**src/rtl/truth_table_extractor.sv**
```systemverilog
// Sweeps all eight 3-bit input patterns onto a combinational gate block, samples
// its synchronized output and assembles the 8-bit function code.
module truth_table_extractor #(
    parameter int unsigned SETTLE_CYCLES = 4,
    parameter int unsigned CNT_W         = 8
) (
    input  logic       clk,
    input  logic       rst_n,
    input  logic       start,
    input  logic       abort,
    input  logic [7:0] expected,
    output logic       in1,
    output logic       in2,
    output logic       in3,
    input  logic       dut_out,
    output logic       busy,
    output logic       done,
    output logic [7:0] code,
    output logic       code_valid,
    output logic       match
);

    if (SETTLE_CYCLES < 2 || SETTLE_CYCLES > 255) begin : g_bad_settle
        $error("SETTLE_CYCLES must be in 2..255");
    end
    if (SETTLE_CYCLES > (2 ** CNT_W) - 1) begin : g_bad_cnt_w
        $error("CNT_W too narrow for SETTLE_CYCLES");
    end

    typedef enum logic [1:0] {
        IDLE,
        APPLY,
        SAMPLE,
        DONE
    } state_t;

    localparam logic [CNT_W-1:0] CNT_LAST = CNT_W'(SETTLE_CYCLES - 1);

    state_t           state_q;
    logic [2:0]       pat_q;
    logic [CNT_W-1:0] cnt_q;
    logic [7:0]       exp_q;
    logic [7:0]       code_q;
    logic             busy_q;
    logic             done_q;
    logic             valid_q;
    logic             match_q;
    logic             sync1_q;
    logic             sync2_q;

    // The two synchronizer stages are part of the settle window, not added to it.
    always_ff @(posedge clk or negedge rst_n) begin
        if (!rst_n) begin
            sync1_q <= 1'b0;
            sync2_q <= 1'b0;
        end else begin
            sync1_q <= dut_out;
            sync2_q <= sync1_q;
        end
    end

    always_ff @(posedge clk or negedge rst_n) begin
        if (!rst_n) begin
            state_q <= IDLE;
            pat_q   <= '0;
            cnt_q   <= '0;
            exp_q   <= '0;
            code_q  <= '0;
            busy_q  <= 1'b0;
            done_q  <= 1'b0;
            valid_q <= 1'b0;
            match_q <= 1'b0;
        end else begin
            done_q <= 1'b0;
            case (state_q)
                IDLE: begin
                    if (abort) begin
                        pat_q   <= '0;
                        valid_q <= 1'b0;
                    end else if (start) begin
                        state_q <= APPLY;
                        pat_q   <= '0;
                        cnt_q   <= '0;
                        exp_q   <= expected;
                        code_q  <= '0;
                        valid_q <= 1'b0;
                        match_q <= 1'b0;
                        busy_q  <= 1'b1;
                    end
                end
                APPLY: begin
                    if (abort) begin
                        state_q <= IDLE;
                        pat_q   <= '0;
                        cnt_q   <= '0;
                        busy_q  <= 1'b0;
                        valid_q <= 1'b0;
                    end else if (cnt_q == CNT_LAST) begin
                        state_q <= SAMPLE;
                    end else begin
                        cnt_q <= cnt_q + CNT_W'(1);
                    end
                end
                SAMPLE: begin
                    if (abort) begin
                        state_q <= IDLE;
                        pat_q   <= '0;
                        cnt_q   <= '0;
                        busy_q  <= 1'b0;
                        valid_q <= 1'b0;
                    end else begin
                        code_q[3'd7 - pat_q] <= sync2_q;
                        if (pat_q == 3'd7) begin
                            state_q <= DONE;
                        end else begin
                            pat_q   <= pat_q + 3'd1;
                            cnt_q   <= '0;
                            state_q <= APPLY;
                        end
                    end
                end
                DONE: begin
                    // Registered outputs: done/code_valid appear the cycle after DONE.
                    done_q  <= 1'b1;
                    valid_q <= !abort;
                    match_q <= (code_q == exp_q);
                    busy_q  <= 1'b0;
                    cnt_q   <= '0;
                    state_q <= IDLE;
                    if (abort) begin
                        pat_q <= '0;
                    end
                end
                default: begin
                    state_q <= IDLE;
                end
            endcase
        end
    end

    assign in1        = pat_q[2];
    assign in2        = pat_q[1];
    assign in3        = pat_q[0];
    assign busy       = busy_q;
    assign done       = done_q;
    assign code       = code_q;
    assign code_valid = valid_q;
    assign match      = match_q;

endmodule

```
**config.mk**
```make
export PLATFORM = ihp-sg13g2
export DESIGN_NAME = truth_table_extractor
export DESIGN_NICKNAME = d
export VERILOG_FILES = /design/src/rtl/truth_table_extractor.sv
export SDC_FILE = /design/constraint.sdc
export NUM_CORES = 1
export LEC_CHECK = 0
export BUFFER_PORTS_ARGS = -buffer_cell sg13g2_buf_2
export CAP_MARGIN = 20
export CORE_MARGIN = 20
export CORE_UTILIZATION = 55
export DETAILED_ROUTE_END_ITERATION = 7
export PLACE_DENSITY = 0.82
export SKIP_LAST_GASP = 1
export SYNTH_ARGS = -nofsm -noshare
export SYNTH_HDL_FRONTEND = slang
export SYNTH_SLANG_ARGS = --single-unit
```
**constraint.sdc**
```tcl
create_clock -name clk -period 1.86 [get_ports clk]
set_clock_uncertainty 0.1 [all_clocks]
set_input_delay 0.186 -clock clk [delete_from_list [all_inputs] [get_ports clk]]
set_output_delay 0.186 -clock clk [all_outputs]
set_load 0.05 [all_outputs]
```
After elaboration in Yosys (flattened, before gate mapping)
Cells that the tools add are included.
Storage, ports and cells
  register bits: 35
  word-level logic and storage cells: 82
Operators by class
  $add $sub $neg: 3
  order comparisons: 2
  equal/unequal tests: 15
  multiplexer cells: 35
  bitwise gates (word level): 1
  reduce and logical (&&, ||, !) cells: 15
Operator list (count)
  $mux 8: 7
  $pmux 8 s4: 1
  $pmux 8 s2: 1
  $mux 3: 5
  $reduce_and 3->1: 5
  $mux 2: 6
  $ne 3x3->1 const B: 4
  $pmux 3 s3: 1
  $add 8x1->8 const B: 1
  $bwmux 8: 1
  $eq 8x2->1 const B: 1
  $eq 8x8->1: 1
  $mux 1: 8
  $pmux 2 s4: 1
  $reduce_and 4->1: 2
  $ne 2x2->1 const B: 3
  $pmux 1 s3: 2
  $eq 2x2->1 const B: 2
  $lt 3x4->1 const B: 1
  $ne 2x1->1 const B: 2
  $reduce_bool 2->1: 2
  $reduce_or 2->1: 2
  $add 3x1->3 const B: 1
  $demux 1 s3: 1
  other kinds (10): 10

Longest topological paths before layout
Gate-level depths: netlist (run 1).
  depth after elaboration: 8
  mapped depth: 7
  depth with buffers taken out: 5

Least setup slack after synthesis (run 1)
OpenSTA, ideal clock, no wires.
  path type: register -> register
  start point: register pat_q[0]
  end point: register cnt_q[1]
  data arrival time: 1124 ps
  data required time: 1639 ps
  path slack: 515 ps
  stages on the path, launching flop included: 6
  clock period less this slack: 1345 ps
  cell sequence: dfrbpq_1 and3_1 nand4_1 nor2b_1 a221oi_1 nand2b_1
Between the ends
  cells in the longest elaborated chain, start to end: 3
Ends and longest elaborated chain
  from (decl): line 40  | logic [2:0] pat_q;
  from (signal assigned): line 116  | pat_q <= pat_q + 3'd1;
  $eq 3x3->1: line 113  | if (pat_q == 3'd7) begin
  $ne 3x3->1 (no line)
  $reduce_and 4->1 (no line)
  to (signal assigned): line 101  | cnt_q <= cnt_q + CNT_W'(1);
  to (decl): line 41  | logic [CNT_W-1:0] cnt_q;
No other way between the ends.
A chain may end at the register's enable or synchronous reset.

Worst setup path in the final report (run 1)
  start point: register state_q[0]
  end point: register cnt_q[1]
Between the ends
  cells in the longest elaborated chain, start to end: 3
  elaborated cells on any way between the ends: 10
Ends and longest elaborated chain
  from (decl): line 39  | state_t state_q;
  from (signal assigned): line 64  | state_q <= IDLE;
  from (signal assigned): line 81  | state_q <= APPLY;
  from (signal assigned): line 93  | state_q <= IDLE;
  $eq 2x1->1 (tied with other cells): line 75  | case (state_q)
  $ne 3x3->1 (no line) / $ne 2x2->1 (equally long branches)
  $reduce_and 4->1 (no line)
Several ways; a longest one is shown, not always the timed one.

==> key figures, run 1 <==
Outcome
  – Outcome: complete, no violations

Power
  – Largest vdd supply drop: 6.39 mV
  – Leakage power: 131 nW
  – Post-layout total power: 2.16 mW
  – Ratio of total power to cell area: 603 mW/mm^2

Critical path
  – Worst EP required: 1.86 ns
  – R2R setup slack: 0.40 ns
  – Reg2Reg Launch Point: state_q[0]
  – Critical path arrival: 1.46 ns
  – Kind of critical path: flop to flop
  – Max FO, Critical Path: 8
  – Endpoint of the most critical register-to-register path: cnt_q[1]
  – Kind of start point of the critical path: flop
  – Critical path capture point type: flop
  – Number of cells on the worst reg-to-reg path: 5

Routing
  – Starting DRT DRC Count: 74
  – DRC Markers: 0
  – Number of iterations in the first detailed-routing pass: 4
  – Detail Route Metal4 WL: 235 um
  – Wire length on Metal2: 2.78 mm
  – Via count: 1,429
  – Aggregate routed wire length: 5.46 mm
  – Metal3 wire length: 2.44 mm
  – Antenna Nets Post-Route: 0
  – Detailed-route vias per instance: 6.53
  – Routed wirelength normalized by instance count: 24.9 um

GRT
  – Initial antenna violation count: 0
  – Global router's overall resource usage: 0.0583
  – Number of global-route vias before repair: 1,441
  – Remaining global-route overflow: 0
  – Wire length of the first global-routing pass: 8.73 mm
  – Largest net degree at the start of global routing: 9

STA
  – Setup repair after global routing missed its margin: false
  – Pins over their fanout limit: 0
  – Final hold viol count: 0
  – Max Transition Viols Final: 0
  – Final critical-path setup slack: 0.401 ns
  – Highest Clock Rate: 685 MHz
  – Slew @ Worst Pin: 0.413 ns
  – Post-route setup TNS: 0 ns
  – Final critical-path share of the clock period: 0.784
  – Remaining max-slew budget at the tightest pin: 0.835
  – Total setup violations reported at the end of the flow: 0
  – Tmin final: 1.46 ns
  – Tightest hold margin: 0.0543 ns

Synth
  – Count leader, synth: sg13g2_dfrbpq_1
  – Number of cells produced by synthesis: 171
  – Most used flip-flop cell after synthesis: sg13g2_dfrbpq_1
  – Flops & latches, synth: 35
  – Synth cell types: 28
  – Sequential cell area fraction in the yosys report: 0.544
  – Synthesized netlist net count: 184
  – Cell area after synthesis: 0.00315 sq mm
  – Average cell area after synthesis: 18.4 sq um
  – Top post-synthesis cells by count: sg13g2_dfrbpq_1 (35), sg13g2_o21ai_1 (23)
  – Yosys warning total: 1
  – Fraction of post-synthesis cell area in the top cell type by area: 0.544
  – Cell type with the highest aggregate area in the netlist: sg13g2_dfrbpq_1
  – Leading cell types by total area after synthesis: sg13g2_dfrbpq_1 (54%), sg13g2_o21ai_1 (6.6%), sg13g2_mux2_1 (5.8%)

Die
  – Standard-cell row count: 19
  – Total Die Area: 0.0134 sq mm
  – Die height: 116 um
  – Width of the chip: 116 um
  – Area of the core: 0.00541 sq mm
  – I/O pin cnt: 28
  – Number of tap cells added at floorplan: 0
  – Initial core utilization: 0.582

Min path
  – Worst hold endpoint: exp_q[3]
  – Hold path start: expected[3]
  – Class of the tightest hold or removal check: input port to flop
  – Worst hold stages: 2

Place
  – Half-perimeter wire length after detailed placement: 4.27 mm
  – Place WS: 0.453 ns
  – Port-buffer cells: 27
  – Final weighted congestion in routability-driven placement: 0.512

Cells and area
  – Fin util: 0.662
  – Filler cell count: 276
  – Fraction of final layout cells with drive strength greater than 1: 0.178
  – ANT cells: 0
  – Growth of design area from synthesis to finish: 13.6%
  – Nets: 229

Run
  – # Max-Cap Violations: 0

CTS
  – Clock Latency Late Sink: 0.22 ns
  – Number of buffers created by CTS: 9
  – CTS-repair resized insts: 0
  – Clock Tree Buf Depth: 2
  – Clock edge transition at the registers on the reported setup and hold paths: 0.04 ns
  – Number of H-tree branching levels: 3
  – Count of clock tree sinks: 35
  – Clock root buffer: sg13g2_buf_4
  – Clock tree from TritonCTS: done
[area by class of cell]
| type | count | area [sq um] | share of cell area |
|---|---|---|---|
| inverter | 10 | 54.4 | 0.0152 |
| timing repair buffer | 37 | 327 | 0.0912 |
| clock buffer | 9 | 131 | 0.0365 |
| multi-input combinational | 123 | 1330 | 0.371 |
| clock inverter | 5 | 27.2 | 0.00760 |
| sequential | 35 | 1710 | 0.479 |
[stage by stage]
| stage | area (sq um) | instances |
|---|---|---|
| final | 3580 | 219 |
| after global placement | 3410 | 204 |
| after CTS | 3580 | 219 |
| after floorplan | 3150 | 171 |
| after global routing | 3580 | 219 |
| after detailed placement | 3410 | 204 |
[flip-flops by register name, indices dropped and copies added (netlist names)]
register and flops:
cnt_q 8, code 8, exp_q 8, pat_q 3, state_q 2, busy 1, code_valid 1, done 1
match 1, sync1_q 1, sync2_q 1
[worst max-delay path by stage]
stage / startpoint / end / slack, ns / cells past startpoint
global placement: state_q[0] / cnt_q[4] / 0.54 / 5
CTS: state_q[0] / cnt_q[4] / 0.44 / 5
floorplan: pat_q[0] / cnt_q[1] / 0.52 / 5
finish: state_q[0] / cnt_q[1] / 0.40 / 5
detailed placement: state_q[0] / cnt_q[4] / 0.45 / 5
global route: state_q[0] / cnt_q[1] / 0.32 / 5
[per-layer routing]
| metal | GRT usage | share of wire |
|---|---|---|
| Metal5 | 0 | 0 |
| Metal4 | 0 | 0.043 |
| Metal3 | 0.0957 | 0.45 |
| Metal2 | 0.144 | 0.51 |
[cell usage in the layout (no fill, tap or decap), types with 3 or more instances in the layout]
master,count
sg13g2_a21o_1,6
sg13g2_a21oi_1,10
sg13g2_a221oi_1,3
sg13g2_a22oi_1,4
sg13g2_and2_1,5
sg13g2_and3_1,3
sg13g2_buf_1,9
sg13g2_buf_2,27
sg13g2_buf_4,9
sg13g2_dfrbpq_1,35
sg13g2_inv_1,15
sg13g2_mux2_1,10
sg13g2_nand2_1,10
sg13g2_nand2b_1,8
sg13g2_nand3_1,7
sg13g2_nand4_1,3
sg13g2_nor2_1,7
sg13g2_nor2b_1,4
sg13g2_o21ai_1,23
sg13g2_xor2_1,9
[where the power goes]
group / total, mW / internal (mW) / switching (mW)
logic: 0.478 / 0.209 / 0.269
clock network: 0.354 / 0.185 / 0.169
registers: 1.33 / 1.24 / 0.0888
total: 2.16 / 1.63 / 0.527
[cells by family (layout without fill, tap and decap cells)]
| group | count (synthesis) | count (layout) | synth area share |
|---|---|---|---|
| buffers and inverters | 13 | 61 | 0.0345 |
| xor gates and xnor gates | 9 | 9 | 0.0415 |
| AOI/OAI and AO/OA | 46 | 46 | 0.147 |
| muxes | 10 | 10 | 0.0576 |
| DFF | 35 | 35 | 0.544 |
| and+or+nand+nor | 58 | 58 | 0.176 |
[what timing repair did]
| item | CTS | global route |
|---|---|---|
| hold buffers | 1 | 0 |
| setup buffers | 0 | 0 |
| hold endpoints to repair | 1 | 0 |
[critical path, stage by stage (launching register included)]
cell and delay, ns:
sg13g2_dfrbpq_1 0.26, sg13g2_inv_1 0.12, sg13g2_nor3_1 0.29, sg13g2_a221oi_1 0.31
sg13g2_a221oi_1 0.18, sg13g2_nand2b_1 0.09
Note: power is estimated with default switching activity, not from simulation.
==> run 2: changes to the inputs <==
Settings changed: CORE_UTILIZATION 55 to 51, PLACE_DENSITY 0.82 to 0.8.
Clock period 1.86 ns to 1.2 ns, I/O delays scaled along.
==> run 2 against run 1 <==
The flow now finishes with violations (setup timing). Global-route usage is 0.49 points higher. Routed wire length up 11%. Utilization rose by 0.39 points. Count of clock-buffer cells in the layout up 1. Worst hold slack got worse by 0.015 ns. Sequential cell count stayed put. Final cell count up 16%.
==> key figures, run 2 (synthesized netlist as in run 1, its figures left out) <==
Outcome
  – Outcome: complete, but fails checks
  – Failing checks: setup timing

GRT
  – Number of global-route vias before repair: 1,558 (+8.1%)
  – Largest net degree at the start of global routing: 9 (unchanged)
  – Remaining global-route overflow: 0 (unchanged)
  – Initial antenna violation count: 0 (unchanged)
  – Wire length of the first global-routing pass: 9.66 mm (+11%)
  – Global router's overall resource usage: 0.0632 (+0.00491)

Place
  – Final weighted congestion in routability-driven placement: 0.508 (-0.88%)
  – Place WS: -0.108 ns (-0.561 ns)
  – Port-buffer cells: 27 (unchanged)
  – Half-perimeter wire length after detailed placement: 4.61 mm (+7.8%)

CTS
  – Count of clock tree sinks: 35 (unchanged)
  – Clock Tree Buf Depth: 2 (unchanged)
  – Number of H-tree branching levels: 3 (unchanged)
  – Clock Latency Late Sink: 0.22 ns (about the same)
  – Number of buffers created by CTS: 9 (unchanged)
  – Clock root buffer: sg13g2_buf_4
  – Clock tree from TritonCTS: done
  – Clock edge transition at the registers on the reported setup and hold paths: 0.04 ns (about the same)

Routing
  – Detail Route Metal4 WL: 187 um (-20%)
  – Number of iterations in the first detailed-routing pass: 4 (unchanged)
  – Antenna Nets Post-Route: 0 (unchanged)
  – Routed wirelength normalized by instance count: 24.0 um (-3.6%)
  – Via count: 1,502 (+5.1%)
  – Starting DRT DRC Count: 73 (-1.4%)
  – Wire length on Metal2: 3.38 mm (+21%)
  – Aggregate routed wire length: 6.08 mm (+11%)
  – Detailed-route vias per instance: 5.94 (-9.0%)
  – DRC Markers: 0 (unchanged)
  – Metal3 wire length: 2.51 mm (+3.0%)

STA
  – Max Transition Viols Final: 0 (unchanged)
  – Final critical-path share of the clock period: 1.05 (+0.263)
  – Tmin final: 1.26 ns (-0.203 ns)
  – Slew @ Worst Pin: 0.269 ns (-0.143 ns)
  – Remaining max-slew budget at the tightest pin: 0.893 (+0.0571)
  – Highest Clock Rate: 796 MHz (+16%)
  – Total setup violations reported at the end of the flow: 5 (+5)
  – Setup repair after global routing missed its margin: true
  – Final hold viol count: 0 (unchanged)
  – Pins over their fanout limit: 0 (unchanged)
  – Final critical-path setup slack: -0.0563 ns (-0.457 ns)
  – Post-route setup TNS: -0.168 ns (-0.168 ns)

Die
  – Standard-cell row count: 20 (+1)
  – Number of tap cells added at floorplan: 0 (unchanged)
  – Area of the core: 0.00591 sq mm (+9.3%)
  – Width of the chip: 119 um (+2.5%)
  – Initial core utilization: 0.533 (-0.0495)
  – Die height: 119 um (+2.5%)
  – I/O pin cnt: 28 (unchanged)
  – Total Die Area: 0.0141 sq mm (+5.1%)

Power
  – Leakage power: 148 nW (+13%)
  – Ratio of total power to cell area: 894 mW/mm^2 (+48%)
  – Largest vdd supply drop: 12.3 mV (+92%)

Cells and area
  – Fraction of final layout cells with drive strength greater than 1: 0.202 (+0.0235)
  – Most frequent cells in the layout: sg13g2_buf_1 (32), sg13g2_dfrbpq_1 (29), sg13g2_buf_2 (29), sg13g2_o21ai_1 (23), sg13g2_inv_1 (15)
  – Leading cell type in the layout, fill and taps excluded: sg13g2_buf_1
  – Growth of design area from synthesis to finish: 24.9%
  – Filler cell count: 290 (+5.1%)
  – ANT cells: 0 (unchanged)
  – Nets: 262 (+14%)

Min path
  – Class of the tightest hold or removal check: input port to asynchronous set/reset pin

Critical path
  – Max FO, Critical Path: 4 (-4)
  – Number of cells on the worst reg-to-reg path: 6 (+1)
  – Critical path capture point type: flop
  – Kind of start point of the critical path: flop
  – Worst EP required: 1.19 ns (-0.67 ns)
  – Kind of critical path: flop to flop
  – Critical path arrival: 1.24 ns (-0.22 ns)

Run
  – # Max-Cap Violations: 0 (unchanged)
==> run 2: cell count changes in the layout (fill, tap and decap cells not counted), moves of 2 or more <==
| cell | change |
|---|---|
| sg13g2_buf_2 | +2 |
| sg13g2_dfrbpq_1 | -6 |
| sg13g2_dlygate4sd3_1 | +8 |
| sg13g2_dfrbpq_2 | +6 |
| sg13g2_buf_1 | +23 |
==> run 2: per-stage QoR <==
stage / total power [mW] / hold slack, ns / instances / area (sq um) / utilization
finish: 3.52 / 0.0389 / 253 / 3940 / 0.666
global route: 3.68 / 0.0261 / 253 / 3940 / 0.666
CTS: 3.48 / 0.00117 / 248 / 3860 / 0.653
detailed placement: 2.86 / 0.0877 / 221 / 3550 / 0.599
global placement: 2.80 / 0.0858 / 221 / 3550 / 0.599
floorplan: 2.63 / 0.0522 / 171 / 3160 / -
==> run 2: routing by layer <==
layer | GRT usage | share of wire
Metal4 | 0 | 0.031
Metal2 | 0.171 | 0.56
Metal5 | 0 | 0
Metal3 | 0.0923 | 0.41
==> run 2: power breakdown <==
group,internal (mW),total (mW),switching [mW]
Sequential,1.93,2.06,0.131
Combinational,0.407,0.886,0.479
Clock,0.296,0.577,0.281
Total,2.63,3.52,0.890
==> run 2: layout make-up <==
type / count / area [sq um] / share of cell area
clock inverter: 5 / 27.2 / 0.00691
multi-input combinational: 123 / 1340 / 0.341
timing repair buffer: 70 / 650 / 0.165
clock buffer: 10 / 138 / 0.0350
sequential: 35 / 1730 / 0.438
inverter: 10 / 54.4 / 0.0138
==> run 2: final timing paths <==
check                          from         end  slack [ns]
max                        cnt_q[6]    cnt_q[6]       -0.06
min                           rst_n  state_q[1]        0.04
max reg2reg                cnt_q[6]    cnt_q[6]       -0.06
min reg2reg                 sync1_q     sync2_q        0.10
max in group asynchronous     rst_n    exp_q[0]        0.67
min in group clk              start  code_valid        0.07
==> run 2: critical path, cell delays in order (launching register included) <==
cell	delay (ns)
sg13g2_dfrbpq_1	0.18
sg13g2_or4_1	0.21
sg13g2_nor4_2	0.14
sg13g2_a221oi_1	0.18
sg13g2_buf_2	0.13
sg13g2_a21o_1	0.11
sg13g2_a22oi_1	0.08
==> run 2: timing repair <==
action | in CTS | in global routing
setup buffers | 5 | 5
resized for setup | 2 | 5
hold buffers | 7 | 2
pin swaps | 7 | 9
endpoints found under the setup margin | 7 | 9
hold endpoints to repair | 7 | 2
==> run 3: changes to the inputs <==
Settings changed: ABC_AREA set to 1.
==> run 3 against run 2 <==
The run now ends clean. Total power shrank 19%. Die area rose by 0.84%. Sequential share of layout area is 0.89 points higher. Non-clock buffer count shrank 18. Critical path depth decreased by 1. Sequential cell count unchanged. Count of clock-buffer cells in the layout fell by 1. Global-route usage decreased by 0.61 points. Routed wire length shrank 10%. Via count is 0.27% higher. Clock power fell by 2%. Critical endpoint is now code[6]. Largest cell class unchanged.
==> key figures, run 3 <==
Outcome
  – Outcome: complete, no violations

Synth
  – Cell type with the highest aggregate area in the netlist: sg13g2_dfrbpq_1
  – Synth cell types: 26 (-7.1%)
  – Cell area after synthesis: 0.00319 sq mm (+1.3%)
  – Synthesized netlist net count: 228 (+24%)
  – Flops & latches, synth: 35 (unchanged)
  – Leading cell types by total area after synthesis: sg13g2_dfrbpq_1 (54%), sg13g2_nand2_1 (9.6%), sg13g2_o21ai_1 (9.4%)
  – Average cell area after synthesis: 14.8 sq um (-19%)
  – Yosys warning total: 1 (unchanged)
  – Top post-synthesis cells by count: sg13g2_nand2_1 (42), sg13g2_dfrbpq_1 (35), sg13g2_o21ai_1 (33), sg13g2_inv_1 (32), sg13g2_nor2_1 (21)
  – Number of cells produced by synthesis: 215 (+26%)
  – Sequential cell area fraction in the yosys report: 0.537 (-0.00681)
  – Count leader, synth: sg13g2_nand2_1
  – Most used flip-flop cell after synthesis: sg13g2_dfrbpq_1
  – Fraction of post-synthesis cell area in the top cell type by area: 0.537 (-0.00681)

Routing
  – Antenna Nets Post-Route: 0 (unchanged)
  – Number of iterations in the first detailed-routing pass: 4 (unchanged)
  – Via count: 1,506 (+0.27%)
  – Starting DRT DRC Count: 52 (-29%)
  – Aggregate routed wire length: 5.45 mm (-10%)
  – Routed wirelength normalized by instance count: 19.6 um (-18%)
  – DRC Markers: 0 (unchanged)
  – Detailed-route vias per instance: 5.42 (-8.8%)

Die
  – Standard-cell row count: 20 (unchanged)
  – Area of the core: 0.00595 sq mm (+0.61%)
  – Number of tap cells added at floorplan: 0 (unchanged)
  – Width of the chip: 119 um (+0.42%)
  – Die height: 119 um (+0.42%)
  – Total Die Area: 0.0142 sq mm (+0.84%)
  – I/O pin cnt: 28 (unchanged)
  – Initial core utilization: 0.536 (+0.00346)

STA
  – Final hold viol count: 0 (unchanged)
  – Total setup violations reported at the end of the flow: 0 (-5)
  – Remaining max-slew budget at the tightest pin: 0.914 (+0.0209)
  – Setup repair after global routing missed its margin: false
  – Tightest hold margin: 0.0245 ns (-0.0144 ns)
  – Final critical-path share of the clock period: 0.921 (-0.126)
  – Highest Clock Rate: 905 MHz (+14%)
  – Tmin final: 1.10 ns (-0.152 ns)
  – Max Transition Viols Final: 0 (unchanged)
  – Pins over their fanout limit: 0 (unchanged)
  – Post-route setup TNS: 0 ns (+0.168 ns)
  – Slew @ Worst Pin: 0.217 ns (-0.0525 ns)

GRT
  – Initial antenna violation count: 0 (unchanged)
  – Largest net degree at the start of global routing: 9 (unchanged)
  – Wire length of the first global-routing pass: 8.74 mm (-9.5%)
  – Remaining global-route overflow: 0 (unchanged)
  – Global router's overall resource usage: 0.0571 (-0.00610)
  – Number of global-route vias before repair: 1,515 (-2.8%)

Critical path
  – Kind of start point of the critical path: flop
  – Kind of critical path: flop to flop
  – Critical path arrival: 1.10 ns (-0.14 ns)
  – Number of cells on the worst reg-to-reg path: 5 (-1)
  – Reg2Reg Launch Point: state_q[0]
  – Critical path capture point type: flop
  – Worst EP required: 1.19 ns (about the same)
  – Max FO, Critical Path: 8 (+4)
  – Critical path origin: state_q[0]

Cells and area
  – Filler cell count: 334 (+15%)
  – Leading cell type in the layout, fill and taps excluded: sg13g2_nand2_1
  – Growth of design area from synthesis to finish: 20.4%
  – ANT cells: 0 (unchanged)
  – Fraction of final layout cells with drive strength greater than 1: 0.201 (about the same)
  – Final standard cell count with taps included and fillers excluded: 278 (+9.9%)
  – Nets: 288 (+9.9%)
  – Most frequent cells in the layout: sg13g2_nand2_1 (42), sg13g2_inv_1 (37), sg13g2_o21ai_1 (33), sg13g2_dfrbpq_1 (33), sg13g2_buf_2 (32)

Place
  – Final weighted congestion in routability-driven placement: 0.477 (-6.1%)
  – Half-perimeter wire length after detailed placement: 4.18 mm (-9.3%)
  – Port-buffer cells: 27 (unchanged)
  – Number of placed instances with taps included: 254 (+15%)

Power
  – Net Sw Frac: 0.209 (-0.0442)
  – Proportion of power drawn by the clock network: 0.198 (+0.034)
  – Leakage power: 146 nW (-1.4%)
  – Internal power summed over all cells: 2.26 mW (-14%)
  – Largest vdd supply drop: 7.27 mV (-41%)
  – Flop pwr share: 0.660 (+0.076)
  – Net Switching: 0.595 mW (-33%)
  – Post-layout total power: 2.85 mW (-19%)
  – Proportion of power drawn by combinational gates: 0.142 (-0.110)
  – Ratio of total power to cell area: 742 mW/mm^2 (-17%)

CTS
  – Clock tree from TritonCTS: done
  – Clock edge transition at the registers on the reported setup and hold paths: 0.04 ns (about the same)
  – Clock Latency Late Sink: 0.23 ns (about the same)
  – Number of buffers created by CTS: 9 (unchanged)
  – Count of clock tree sinks: 35 (unchanged)
  – Clock Tree Buf Depth: 2 (unchanged)
  – Number of H-tree branching levels: 3 (unchanged)
  – Post CTS Setup Buffer Count: 0 (-5)
  – Clock root buffer: sg13g2_buf_4

Run
  – # Max-Cap Violations: 0 (unchanged)

Min path
  – Class of the tightest hold or removal check: input port to asynchronous set/reset pin
## run 3: per-stage QoR
step	setup slack, ns	utilization	instance area (sq um)
after floorplan	0.0613	-	3190
after global routing	0.00601	0.646	3840
final	0.0953	0.646	3840
after CTS	0.0479	0.643	3830
after detailed placement	0.0185	0.589	3510
after global placement	0.0550	0.589	3510
## run 3: cell type report
| type | count | area (sq um) | share of cell area |
|---|---|---|---|
| flip-flops and latches | 35 | 1720 | 0.447 |
| multi-input cells | 143 | 1250 | 0.325 |
| repair buffers | 52 | 526 | 0.137 |
| inverters | 34 | 192 | 0.0500 |
| clock buffers | 9 | 131 | 0.0340 |
| clock inverters | 5 | 27.2 | 0.00708 |
## run 3: routing by layer
layer | global-route usage | wire [um] | vias to the layer above | part of all wire
Metal1 | - | - | 834 | -
Metal2 | 0.148 | 2910 | 656 | 0.53
Metal3 | 0.0886 | 2480 | 16 | 0.46
Metal5 | 0 | 0 | - | 0
Metal4 | 0 | 58 | 0 | 0.011
## run 3: power groups by stage
stage	registers [mW]	logic, mW	clock network, mW
floorplan	1.91	0.252	0
CTS	1.88	0.400	0.573
global placement	1.89	0.367	0
global route	1.90	0.450	0.629
detailed placement	1.90	0.377	0
finish	1.88	0.404	0.566
## run 3: repair_timing
item / CTS / global route
hold buffers: 10 / 0
setup endpoints to repair: 1 / 17
gates resized for setup: 1 / 5
hold endpoints to repair: 10 / 0
## run 3: logic make-up (layout without fill, tap and decap cells)
family / Yosys count / in the layout / synth area share
xor+xnor: 4 / 4 / 0.0182
buf+inv: 37 / 100 / 0.0750
compound gates: 42 / 42 / 0.121
flops: 35 / 35 / 0.537
simple gates: 97 / 97 / 0.248
## run 3: final timing paths
| path | end | slack (ns) |
|---|---|---|
| min in group clk | cnt_q[0] | 0.05 |
| min reg2reg | sync2_q | 0.11 |
| min | cnt_q[0] | 0.02 |
| max reg2reg | code[6] | 0.1 |
| max in group asynchronous | pat_q[2] | 0.63 |
| max | code[6] | 0.1 |
## run 3: critical path, cell delays in order (launching register included)
cell,delay [ns]
sg13g2_dfrbpq_2,0.22
sg13g2_nor2_2,0.10
sg13g2_nor2b_1,0.16
sg13g2_nand4_1,0.10
sg13g2_buf_1,0.17
sg13g2_o21ai_1,0.11
